File: config.mk
export PLATFORM = ihp-sg13g2
export DESIGN_NAME = memory_responder_flat
export DESIGN_NICKNAME = d
export VERILOG_FILES = /design/src/rtl/memory_responder_if.sv /design/src/rtl/memory_responder.sv /design/src/flat_wrapper.sv
export SDC_FILE = /design/constraint.sdc
export NUM_CORES = 1
export LEC_CHECK = 0
export BUFFER_PORTS_ARGS = -buffer_cell sg13g2_buf_2
export CORE_MARGIN = 22
export CORE_UTILIZATION = 60
export CTS_BUF_LIST = sg13g2_buf_4 sg13g2_buf_8
export DETAILED_ROUTE_END_ITERATION = 10
export PLACE_DENSITY = 0.8
export SLEW_MARGIN = 5
export SYNTH_ARGS = -nofsm -noshare
export SYNTH_HDL_FRONTEND = slang
export SYNTH_SLANG_ARGS = --single-unit
File: constraint.sdc
create_clock -name CLK -period 3.2 [get_ports CLK]
set_input_delay 0.32 -clock CLK [delete_from_list [all_inputs] [get_ports CLK]]
set_output_delay 0.32 -clock CLK [all_outputs]
set_load 0.005 [all_outputs]
File: src/rtl/memory_responder_if.sv
// Memory command/response bus between the driver side (master) and the responder (slave).
interface memory_responder_if #(
  parameter int unsigned Data_Width = 32,
  parameter int unsigned Addr_Width = 5
);
  logic                  Wr_En;
  logic                  Rd_En;
  logic [Addr_Width-1:0] Address;
  logic [Data_Width-1:0] Data_in;
  logic [Data_Width-1:0] Data_out;
  logic                  Valid_out;

  modport master (
    output Wr_En, Rd_En, Address, Data_in,
    input  Data_out, Valid_out
  );

  modport slave (
    input  Wr_En, Rd_En, Address, Data_in,
    output Data_out, Valid_out
  );
endinterface

File: src/rtl/memory_responder.sv
// Register-array memory with read-before-write semantics and a fixed-latency
// read pipeline; reads outside the implemented depth return zero.
module memory_responder #(
  parameter int unsigned Data_Width = 32,
  parameter int unsigned Addr_Width = 5,
  parameter int unsigned Depth      = 2**Addr_Width,
  parameter int unsigned Rd_Latency = 1
) (
  input  logic                CLK,
  input  logic                Rst_n,
  memory_responder_if.slave   bus
);
  localparam int unsigned CmpW = Addr_Width + 1;

  logic [Data_Width-1:0] mem_q  [Depth];
  logic [Data_Width-1:0] mem_d  [Depth];
  logic [Rd_Latency-1:0] valid_q;
  logic [Rd_Latency-1:0] valid_d;
  logic [Data_Width-1:0] data_q [Rd_Latency];
  logic [Data_Width-1:0] data_d [Rd_Latency];

  logic                  in_range_c;
  logic [Data_Width-1:0] rd_data_c;

  // Widen the address by one bit so Depth == 2**Addr_Width compares correctly.
  assign in_range_c = {1'b0, bus.Address} < CmpW'(Depth);
  assign rd_data_c  = in_range_c ? mem_q[bus.Address] : '0;

  // Next-state: array write and pipeline shift; each stage holds when no entry arrives.
  always_comb begin
    mem_d   = mem_q;
    valid_d = '0;
    data_d  = data_q;

    if (bus.Wr_En && in_range_c) begin
      mem_d[bus.Address] = bus.Data_in;
    end

    valid_d[0] = bus.Rd_En;
    if (bus.Rd_En) begin
      data_d[0] = rd_data_c;
    end

    for (int i = 1; i < int'(Rd_Latency); i++) begin
      valid_d[i] = valid_q[i-1];
      if (valid_q[i-1]) begin
        data_d[i] = data_q[i-1];
      end
    end
  end

  always_ff @(posedge CLK or negedge Rst_n) begin
    if (!Rst_n) begin
      for (int i = 0; i < int'(Depth); i++) begin
        mem_q[i] <= '0;
      end
      for (int i = 0; i < int'(Rd_Latency); i++) begin
        data_q[i] <= '0;
      end
      valid_q <= '0;
    end else begin
      mem_q   <= mem_d;
      data_q  <= data_d;
      valid_q <= valid_d;
    end
  end

  assign bus.Valid_out = valid_q[Rd_Latency-1];
  assign bus.Data_out  = data_q[Rd_Latency-1];
endmodule

File: src/flat_wrapper.sv
// flat-port wrapper written by rule: the top's interface ports become plain ports
module memory_responder_flat 
#(
  parameter int unsigned Data_Width = 32,
  parameter int unsigned Addr_Width = 5,
  parameter int unsigned Depth      = 2**Addr_Width,
  parameter int unsigned Rd_Latency = 1
)
  (CLK, Rst_n, bus_Wr_En, bus_Rd_En, bus_Address, bus_Data_in, bus_Data_out, bus_Valid_out);
  memory_responder_if #(.Data_Width(Data_Width), .Addr_Width(Addr_Width)) bus_i ();
  input  logic CLK;
  input  logic Rst_n;
  input wire logic [$bits(bus_i.Wr_En)-1:0] bus_Wr_En;
  input wire logic [$bits(bus_i.Rd_En)-1:0] bus_Rd_En;
  input wire logic [$bits(bus_i.Address)-1:0] bus_Address;
  input wire logic [$bits(bus_i.Data_in)-1:0] bus_Data_in;
  output wire logic [$bits(bus_i.Data_out)-1:0] bus_Data_out;
  output wire logic [$bits(bus_i.Valid_out)-1:0] bus_Valid_out;
  assign bus_i.Wr_En = bus_Wr_En;
  assign bus_i.Rd_En = bus_Rd_En;
  assign bus_i.Address = bus_Address;
  assign bus_i.Data_in = bus_Data_in;
  assign bus_Data_out = bus_i.Data_out;
  assign bus_Valid_out = bus_i.Valid_out;
  memory_responder #(.Data_Width(Data_Width), .Addr_Width(Addr_Width), .Depth(Depth), .Rd_Latency(Rd_Latency)) u_core (.CLK(CLK), .Rst_n(Rst_n), .bus(bus_i));
endmodule
* Word level (Yosys, flattened, before mapping)
Index checks and enable logic that the tools add are counted.
** Operators by class
- Magnitude comparators :: 2
- Reductions and logical operators :: 1
- Bitwise operators :: 1
- Muxes and demuxes :: 6
** Operator list (count)
- 1024-bit bitwise mux :: 1
- 32-bit binary-select mux with 5-bit select :: 1
- 32-bit demux with 5-bit select :: 1
- 32-bit 2-to-1 mux :: 3
- 6-bit greater-or-equal comparator (second input constant) :: 1
- 6-bit by 1-bit < comparator with 1-bit output (second input constant) :: 1
- 5-bit NOT with 6-bit output :: 1
- 1-bit logical AND :: 1
** Word-level totals
- Output and inout bits :: 33
- Input port bits :: 41
- Register bits :: 1057
- Logic and storage cells :: 44

* Longest topological paths before layout
Gate-level depths: netlist of run 1.
- Depth in word-level cells :: 6
- Mapped depth :: 9
- Gate-level depth less buffers :: 5

* Least setup slack after synthesis of run 1
Ideal clock, no wire load.
- Kind :: input to register
- From :: input port bus_Address[1]
- To :: register u_core.data_q, in the netlist u_core.bus.Data_out[16]
- Library setup time :: 0.131 ns
- Required time :: 3.069 ns
- Arrival :: 1.147 ns
- Stages on the path :: 8
- Setup slack :: 1.923 ns
- Cells stage by stage :: buf_16 buf_16 buf_16 buf_8 mux4_1 a22oi_1 and4_1 a22oi_1
** Between the ends
- Longest elaborated chain between the ends :: 4
** RTL lines
- from (decl) :: line flat_wrapper.sv:15 : input wire logic [$bits(bus_i.Address)-1:0] bus_Address;
- 5-bit NOT with 6-bit output (implied by the code) :: line memory_responder.sv:27 : assign rd_data_c = in_range_c ? mem_q[bus.Address] : '0;
- 32-bit binary-select mux with 5-bit select :: line memory_responder.sv:27
- 32-bit 2-to-1 mux (implied by the code) (2 in a row) :: line memory_responder.sv:27
- to (signal assigned) :: line memory_responder.sv:63 : data_q <= data_d;
- to (decl) :: line memory_responder.sv:19 : logic [Data_Width-1:0] data_q [Rd_Latency];
Every way passes these cells. The select of a mux whose other input is x is not followed.
A chain may end at the register's enable or synchronous reset.

* Worst setup path after layout of run 1
- From :: input port bus_Address[0]
- To :: register u_core.data_q, in the netlist u_core.bus.Data_out[17]
Same word-level chain as after synthesis.

==> results of run 1 <==
==> registers in the layout (all words and copies together) (netlist names) <==
name / flops
u_core.mem_q: 1024
u_core.bus.Data_out: 32
u_core.bus.Valid_out: 1
==> worst max-delay path, delay by kind of cell <==
kind                   cells  cell delay, ns
buffers and inverters      6            1.69
muxes                      2            0.34
and+or+nand+nor            2            0.16
==> worst paths after layout <==
check                                        from                 endpoint  slack (ns)
min reg2reg                u_core.bus.Data_out[9]   u_core.bus.Data_out[9]        0.30
max reg2reg                      u_core.mem_q[89]  u_core.bus.Data_out[25]        2.13
max in group asynchronous                   Rst_n        u_core.mem_q[838]        1.83
min                               bus_Data_in[29]        u_core.mem_q[893]        0.08
max                                bus_Address[0]  u_core.bus.Data_out[17]        1.02
min in group asynchronous                   Rst_n        u_core.mem_q[858]        0.32
==> routing by layer <==
layer,vias up,share of wire [%]
Metal1,14220,-
Metal2,15700,49
Metal3,1034,46
Metal4,34,4.5
Metal5,-,0.21
==> cells by family after synthesis <==
| logic type | count (synthesis) | synth area share (%) |
|---|---|---|
| AND/OR/NAND/NOR | 315 | 3.425 |
| flip-flops | 1057 | 56.36 |
| multiplexers | 1375 | 30.39 |
| buffers and inverters | 427 | 7.720 |
| AO/OA/AOI/OAI | 177 | 2.099 |
==> area by class of cell <==
cell class	count	area (µm²)
fillers	6619	57310
flip-flops and latches	1057	51780
multi-input cells	1867	33000
repair buffers	719	5610
clock buffers	188	4434
inverters	30	165.1
clock inverters	1	10.89
==> report_power, final <==
part	total, mW	internal (mW)	switching (mW)
clock network	7.76	4.34	3.42
registers	22.1	21.2	0.942
logic	3.35	2.06	1.29
==> cells in the final DEF, fill, tap and decap left out <==
cell,n
sg13g2_o21ai_1,17
sg13g2_and4_1,37
sg13g2_nor4_2,2
sg13g2_a22oi_1,103
sg13g2_mux2_1,1226
sg13g2_dlygate4sd3_1,5
sg13g2_a21oi_1,31
sg13g2_buf_2,114
sg13g2_a221oi_1,25
sg13g2_dfrbpq_1,1057
sg13g2_nor2b_2,10
sg13g2_buf_4,8
sg13g2_and2_1,28
sg13g2_nand2_2,8
sg13g2_a21o_1,1
sg13g2_nor2b_1,33
sg13g2_mux4_1,149
sg13g2_inv_1,29
sg13g2_or2_1,1
sg13g2_nor2_2,29
sg13g2_buf_1,587
sg13g2_nand2b_1,4
sg13g2_nand4_1,6
sg13g2_nor3_1,8
sg13g2_nand3_1,79
sg13g2_and3_1,6
sg13g2_nand2b_2,1
sg13g2_nand2_1,49
sg13g2_nand3b_1,2
sg13g2_nor2_1,7
sg13g2_buf_8,193
sg13g2_nor3_2,1
sg13g2_inv_4,1
sg13g2_inv_2,1
sg13g2_nor4_1,4
==> through the flow <==
step | instance area, µm² | worst slack, ns | hold slack, ns | power, mW | utilization [%]
5_1_grt | 95000 | 1.058 | 0.004000 | 33.97 | 62.37
2_1_floorplan | 91870 | 1.923 | 0.2857 | 24.46 | -
3_5_place_dp | 90480 | 0.6489 | 0.2968 | 25.50 | 59.40
3_3_place_gp | 90480 | 0.6856 | 0.2967 | 25.25 | 59.40
6_report | 95000 | 1.018 | 0.07610 | 33.21 | 62.37
4_1_cts | 94920 | 1.163 | 0.02829 | 33.06 | 62.32
==> cells in the mapped netlist (all sizes together), types with 5 or more instances <==
master / n / share of area [%]
o21ai: 17 / 0.17
nor2: 36 / 0.40
a221oi: 25 / 0.39
buf: 397 / 7.5
nand2b: 5 / 0.055
nand4: 6 / 0.071
and2: 28 / 0.28
a21oi: 31 / 0.31
nor2b: 43 / 0.46
inv: 30 / 0.18
nand3: 79 / 0.78
and4: 37 / 0.58
nor3: 9 / 0.097
mux4: 149 / 6.2
dfrbpq: 1057 / 56
nand2: 57 / 0.48
mux2: 1226 / 24
and3: 6 / 0.083
a22oi: 103 / 1.2
nor4: 6 / 0.095
==> timing repair <==
| action | CTS | global route |
|---|---|---|
| hold buffers | 0 | 5 |
| hold endpoints to repair | 0 | 14 |
| setup buffers | 0 | 0 |
==> impl_metrics.prom, run 1 <==
# TYPE chip_impl_metric gauge
chip_impl_info{name="status",value="finished, violations left"} 1
chip_impl_info{name="violations",value="max-fanout violations"} 1
chip_impl_metric{name="critPathMaxStageDelay",unit="ns"} 0.39
chip_impl_info{name="grt_setup_unrepaired",value="false"} 1
chip_impl_metric{name="worstRegToRegCells",unit=""} 4
chip_impl_metric{name="tapcell.inserted",unit=""} 0
chip_impl_metric{name="drtAntennaViolNets",unit=""} 0
chip_impl_metric{name="htreeDepth",unit=""} 5
chip_impl_info{name="cp-start-kind",value="input pin"} 1
chip_impl_metric{name="fin_tns_setup",unit="ns"} 0
chip_impl_metric{name="detail_route.wirelength",unit="mm"} 194.2
chip_impl_metric{name="die_area",unit="µm²"} 189500
chip_impl_metric{name="estimated_wirelength_of_the_detail_placed_design",unit="mm"} 140.6
chip_impl_metric{name="firstDrtPassIters",unit=""} 5
chip_impl_metric{name="cts.reportedPaths.clkPinSlew",unit="ns"} 0.03
chip_impl_info{name="end_kind",value="register"} 1
chip_impl_metric{name="via_per_inst",unit=""} 8.025
chip_impl_info{name="dominantRegCellSynth",value="sg13g2_dfrbpq_1"} 1
chip_impl_metric{name="die-height",unit="µm"} 435.3
chip_impl_info{name="grt_busiest_layer",value="Metal2"} 1
chip_impl_metric{name="critical_path.max_fanout",unit=""} 8
chip_impl_metric{name="final-max-slew-violation-count",unit=""} 0
chip_impl_metric{name="leakage",unit="nW"} 4308
chip_impl_metric{name="report.final.setup_viol",unit=""} 0
chip_impl_metric{name="globalRoutemetal4Util",unit="%"} 0.7716
chip_impl_metric{name="netlist-cell-type-count",unit=""} 34
chip_impl_metric{name="synthesis.nets",unit=""} 3392
chip_impl_metric{name="hold_path_depth",unit=""} 2
chip_impl_metric{name="max_clock_skew",unit="ns"} 0.02451
chip_impl_metric{name="required_time_of_the_worst_setup_path",unit="ns"} 3.54
chip_impl_info{name="worst_path_max_delay_cell",value="sg13g2_buf_1"} 1
chip_impl_metric{name="drv_fanout",unit=""} 1
chip_impl_metric{name="cts_resized",unit=""} 0
chip_impl_metric{name="grt_pass1_wl",unit="mm"} 280.3
chip_impl_metric{name="die_x",unit="µm"} 435.3
chip_impl_metric{name="final_cell_count_no_fill",unit=""} 3862
chip_impl_metric{name="clkLatencyLatePin",unit="ns"} 0.48
chip_impl_metric{name="drive_above_1_share",unit="%"} 9.529
chip_impl_metric{name="hold_violations",unit=""} 0
chip_impl_info{name="cts_tree",value="built"} 1
chip_impl_metric{name="initial_core_util",unit="%"} 60.32
chip_impl_metric{name="period_minus_slack",unit="ns"} 2.182
chip_impl_metric{name="globalRoutemetal3Util",unit="%"} 21.41
chip_impl_info{name="hp-class",value="input pin to register"} 1
chip_impl_metric{name="globalRoute.totalOverflow",unit=""} 0
chip_impl_metric{name="io_pins",unit=""} 74
chip_impl_metric{name="vdd.ir_drop.worst",unit="µV"} 4766
chip_impl_metric{name="post-route-drc-count",unit=""} 0
chip_impl_metric{name="netlist_instances",unit=""} 3351
chip_impl_info{name="path_common_cell",value="sg13g2_buf_1"} 1
chip_impl_metric{name="use_metal2",unit="%"} 30.48
chip_impl_metric{name="rows",unit=""} 103
chip_impl_metric{name="power_density",unit="nW/µm²"} 349.6
chip_impl_metric{name="grt_use_total",unit="%"} 12.95
chip_impl_metric{name="gp_routability_congestion",unit=""} 0.4951
chip_impl_metric{name="max_cap_violations",unit=""} 0
chip_impl_metric{name="cell_count_after_placement",unit=""} 3668
chip_impl_metric{name="metal3_wirelength",unit="mm"} 89.45
chip_impl_metric{name="yosysSeqAreaShare",unit="%"} 56.36
chip_impl_metric{name="numClockSinks",unit=""} 1057
chip_impl_metric{name="first_global_vias",unit=""} 32300
chip_impl_metric{name="design.core.area",unit="µm²"} 152300
chip_impl_metric{name="tcrit_tclk_final",unit="%"} 68.19
chip_impl_metric{name="slew-limit-headroom",unit="%"} 76.96
chip_impl_metric{name="worst_pin_slew",unit="ns"} 0.5777
chip_impl_metric{name="detail_route.wl_per_cell",unit="µm"} 50.29
chip_impl_info{name="setup.worst_path.class",value="input pin to register"} 1
chip_impl_metric{name="antenna_found_initial",unit=""} 0
chip_impl_metric{name="grt_start_max_net_pins",unit=""} 17
chip_impl_metric{name="wirelength_metal2",unit="mm"} 95.63
chip_impl_metric{name="cts_made_buffers",unit=""} 182
chip_impl_metric{name="final_net_count",unit=""} 3898
chip_impl_metric{name="critical_path_arrival",unit="ns"} 2.53
chip_impl_metric{name="metal4_length",unit="mm"} 8.714
chip_impl_metric{name="post_synth.cell_area_avg",unit="µm²"} 27.42
chip_impl_metric{name="cts.path.max_buffers",unit=""} 4
chip_impl_metric{name="drt_iter0_markers",unit=""} 2190
chip_impl_metric{name="num_antenna_cells",unit=""} 0
chip_impl_metric{name="area_delta_synth_final",unit="%"} 3.405
chip_impl_metric{name="synth-seq-cells",unit=""} 1057
chip_impl_metric{name="clock.fmax",unit="GHz"} 0.4583
chip_impl_info{name="cp_cell_sequence",value="buf_2 -> buf_1 -> buf_1 -> buf_1 -> buf_1 -> buf_1 -> mux4_1 -> nand2_1 -> nand4_1 -> mux2_1"} 1
chip_impl_metric{name="synthesis.yosys.warnings",unit=""} 1
chip_impl_metric{name="mappedNetlistArea",unit="µm²"} 91870
chip_impl_info{name="cts_root_buf",value="sg13g2_buf_8"} 1
chip_impl_metric{name="buffer_ports.inserted",unit=""} 73
chip_impl_metric{name="vias",unit=""} 30990
(Power assumes the default switching activity.)
==> run 2: changes to the inputs <==
==> constraint.sdc (replaced) <==
create_clock -name CLK -period 2.2 [get_ports CLK]
set_input_delay 0.22 -clock CLK [delete_from_list [all_inputs] [get_ports CLK]]
set_output_delay 0.22 -clock CLK [all_outputs]
set_load 0.005 [all_outputs]
==> impl_metrics.prom, run 2 (synthesis gave the netlist of run 1 again) <==
# TYPE chip_impl_metric gauge
chip_impl_metric{name="vias",unit=""} 31470
chip_impl_metric{name="firstDrtPassIters",unit=""} 5
chip_impl_metric{name="power_density",unit="nW/µm²"} 502.9
chip_impl_info{name="cts_root_buf",value="sg13g2_buf_8"} 1
chip_impl_info{name="critical_path.top_delay_family",value="simple AND/OR/NAND/NOR gates"} 1
chip_impl_metric{name="clock_power_share",unit="%"} 23.2
chip_impl_metric{name="worstSetupPathDepth",unit=""} 6
chip_impl_metric{name="antenna_found_initial",unit=""} 0
chip_impl_metric{name="leakage",unit="nW"} 4252
chip_impl_metric{name="fin_util",unit="%"} 63.24
chip_impl_metric{name="postCtsSetupBuffers",unit=""} 0
chip_impl_metric{name="detail_route.wl_per_cell",unit="µm"} 50.03
chip_impl_metric{name="required_time_of_the_worst_setup_path",unit="ns"} 2.53
chip_impl_metric{name="largest_reg_flops",unit=""} 1024
chip_impl_metric{name="drt_iter0_markers",unit=""} 1955
chip_impl_metric{name="internal_power_contribution",unit="mW"} 40.12
chip_impl_metric{name="final-max-slew-violation-count",unit=""} 0
chip_impl_info{name="status",value="finished, violations left"} 1
chip_impl_metric{name="tcrit_tclk_final",unit="%"} 73.53
chip_impl_metric{name="rows",unit=""} 103
chip_impl_metric{name="critical_path.max_fanout",unit=""} 8
chip_impl_metric{name="cts.hold.buffers_added",unit=""} 30
chip_impl_metric{name="drtAntennaViolNets",unit=""} 0
chip_impl_metric{name="globalRoutemetal4Util",unit="%"} 0.7760
chip_impl_metric{name="max_cap_violations",unit=""} 0
chip_impl_metric{name="whs",unit="ns"} 0.04971
chip_impl_info{name="cp_cell_sequence",value="buf_2 -> nor2b_2 -> nand2_2 -> nor2b_2 -> buf_1 -> mux2_1"} 1
chip_impl_metric{name="htreeDepth",unit=""} 5
chip_impl_metric{name="drv_fanout",unit=""} 1
chip_impl_info{name="worst_path_max_delay_cell",value="sg13g2_nor2b_2"} 1
chip_impl_info{name="path_common_cell",value="sg13g2_nor2b_2"} 1
chip_impl_info{name="hp-class",value="input pin to register"} 1
chip_impl_metric{name="cts_resized",unit=""} 0
chip_impl_metric{name="critical_path_arrival",unit="ns"} 1.95
chip_impl_info{name="largest-register",value="u_core.mem_q"} 1
chip_impl_metric{name="num_antenna_cells",unit=""} 0
chip_impl_info{name="violations",value="max-fanout violations"} 1
chip_impl_metric{name="cts_made_buffers",unit=""} 182
chip_impl_metric{name="use_metal2",unit="%"} 30.91
chip_impl_metric{name="die_x",unit="µm"} 435.3
chip_impl_metric{name="area_of_the_multi_input_gates",unit="µm²"} 33000
chip_impl_metric{name="post-layout-total-power",unit="mW"} 48.44
chip_impl_metric{name="cts.path.max_buffers",unit=""} 4
chip_impl_metric{name="combPwrFrac",unit="%"} 10.4
chip_impl_metric{name="regArea",unit="µm²"} 51780
chip_impl_info{name="cp-start-kind",value="input pin"} 1
chip_impl_metric{name="worst_pin_slew",unit="ns"} 0.5747
chip_impl_metric{name="tapcell.inserted",unit=""} 0
chip_impl_metric{name="report.final.setup_viol",unit=""} 0
chip_impl_metric{name="critPathMaxStageDelay",unit="ns"} 0.46
chip_impl_metric{name="via_per_inst",unit=""} 7.971
chip_impl_info{name="cts_tree",value="built"} 1
chip_impl_metric{name="fin_tns_setup",unit="ns"} 0
chip_impl_metric{name="post-route-drc-count",unit=""} 0
chip_impl_metric{name="hold_path_depth",unit=""} 2
chip_impl_metric{name="vdd.ir_drop.worst",unit="µV"} 17700
chip_impl_metric{name="globalRoutemetal3Util",unit="%"} 21.70
chip_impl_metric{name="filler_cell_count",unit=""} 6545
chip_impl_metric{name="design.core.area",unit="µm²"} 152300
chip_impl_info{name="end_kind",value="register"} 1
chip_impl_metric{name="net-switching-power",unit="mW"} 8.316
chip_impl_metric{name="clock.fmax",unit="GHz"} 0.6181
chip_impl_metric{name="critical_path_buffers_and_inverters",unit=""} 2
chip_impl_metric{name="power.share.sequential",unit="%"} 66.4
chip_impl_metric{name="max_clock_skew",unit="ns"} 0.01908
chip_impl_metric{name="worstRegToRegCells",unit=""} 5
chip_impl_metric{name="area_delta_synth_final",unit="%"} 4.833
chip_impl_metric{name="estimated_wirelength_of_the_detail_placed_design",unit="mm"} 145.4
chip_impl_metric{name="detail_route.wirelength",unit="mm"} 197.5
chip_impl_metric{name="final_net_count",unit=""} 3983
chip_impl_metric{name="first_global_vias",unit=""} 32680
chip_impl_metric{name="grt_use_total",unit="%"} 13.13
chip_impl_info{name="mostFrequentLayoutCell",value="sg13g2_mux2_1"} 1
chip_impl_metric{name="die-height",unit="µm"} 435.3
chip_impl_info{name="grt_setup_unrepaired",value="false"} 1
chip_impl_metric{name="hold_violations",unit=""} 0
chip_impl_metric{name="grt_pass1_wl",unit="mm"} 284.5
chip_impl_info{name="setup.worst_path.class",value="input pin to register"} 1
chip_impl_metric{name="cts.reportedPaths.clkPinSlew",unit="ns"} 0.03
chip_impl_metric{name="drive_above_1_share",unit="%"} 12.23
chip_impl_metric{name="initial_core_util",unit="%"} 60.32
chip_impl_metric{name="placed_inst_area",unit="µm²"} 91360
chip_impl_metric{name="power_switching_share",unit="%"} 17.17
chip_impl_metric{name="slew-limit-headroom",unit="%"} 77.08
chip_impl_metric{name="buffer_ports.inserted",unit=""} 73
chip_impl_info{name="most-common-layout-cells",value="sg13g2_mux2_1 (1226), sg13g2_dfrbpq_1 (1057), sg13g2_buf_1 (530), sg13g2_buf_2 (205), sg13g2_buf_8 (202)"} 1
chip_impl_metric{name="io_pins",unit=""} 74
chip_impl_metric{name="die_area",unit="µm²"} 189500
chip_impl_metric{name="numClockSinks",unit=""} 1057
chip_impl_metric{name="gp_routability_congestion",unit=""} 0.5098
chip_impl_metric{name="period_minus_slack",unit="ns"} 1.618
chip_impl_metric{name="grt_start_max_net_pins",unit=""} 17
chip_impl_metric{name="clkLatencyLatePin",unit="ns"} 0.46
chip_impl_metric{name="finalInstanceArea",unit="µm²"} 96310
chip_impl_metric{name="globalRoute.totalOverflow",unit=""} 0
chip_impl_info{name="grt_busiest_layer",value="Metal2"} 1
==> run 2: cell types whose count changed in the layout (fill, tap and decap cells not counted) <==
cell                  before  now
sg13g2_buf_1             587  530
sg13g2_inv_2               1    2
sg13g2_buf_2             114  205
sg13g2_inv_1              29   30
sg13g2_buf_16              0    1
sg13g2_dlygate4sd3_1       5   32
sg13g2_buf_8             193  202
sg13g2_buf_4               8   21
==> run 2: routing by layer <==
metal / routed length (µm) / vias up / share of wire (%)
Metal1: - / 14400 / -
Metal2: 97680 / 15900 / 49
Metal3: 90800 / 1131 / 46
Metal4: 8589 / 37 / 4.3
Metal5: 460 / - / 0.23
==> run 2: stage by stage <==
stage | std cells | setup slack, ns
finish | 3948 | 0.5822
global route | 3948 | 0.6342
detailed placement | 3726 | 0.2006
floorplan | 3351 | 1.023
global placement | 3726 | 0.1960
CTS | 3946 | 0.7153
==> run 2: worst paths after layout <==
kind / from / endpoint / slack, ns
max in group asynchronous: Rst_n / u_core.mem_q[112] / 1.18
min in group asynchronous: Rst_n / u_core.mem_q[959] / 0.17
worst min-delay path: bus_Data_in[30] / u_core.mem_q[670] / 0.05
worst max-delay path: bus_Address[0] / u_core.mem_q[979] / 0.58
worst min register to register: u_core.bus.Data_out[1] / u_core.bus.Data_out[1] / 0.31
worst max register to register: u_core.mem_q[637] / u_core.bus.Data_out[29] / 1.06
==> run 2: cell type report <==
| cell class | count | share of cell area (%) |
|---|---|---|
| repair buffers | 804 | 7.198 |
| multi-input cells | 1867 | 34.26 |
| clock buffers | 187 | 4.580 |
| inverters | 30 | 0.1714 |
| clock inverters | 3 | 0.02449 |
| flip-flops and latches | 1057 | 53.76 |
==> run 2: power groups by stage <==
stage               registers (mW)  logic (mW)  clock network, mW
floorplan                     31.8        3.78                  0
global route                  32.4        5.32               11.8
CTS                           32.1        4.95               11.1
global placement              32.1        4.70                  0
detailed placement            32.3        4.85                  0
finish                        32.2        5.01               11.2
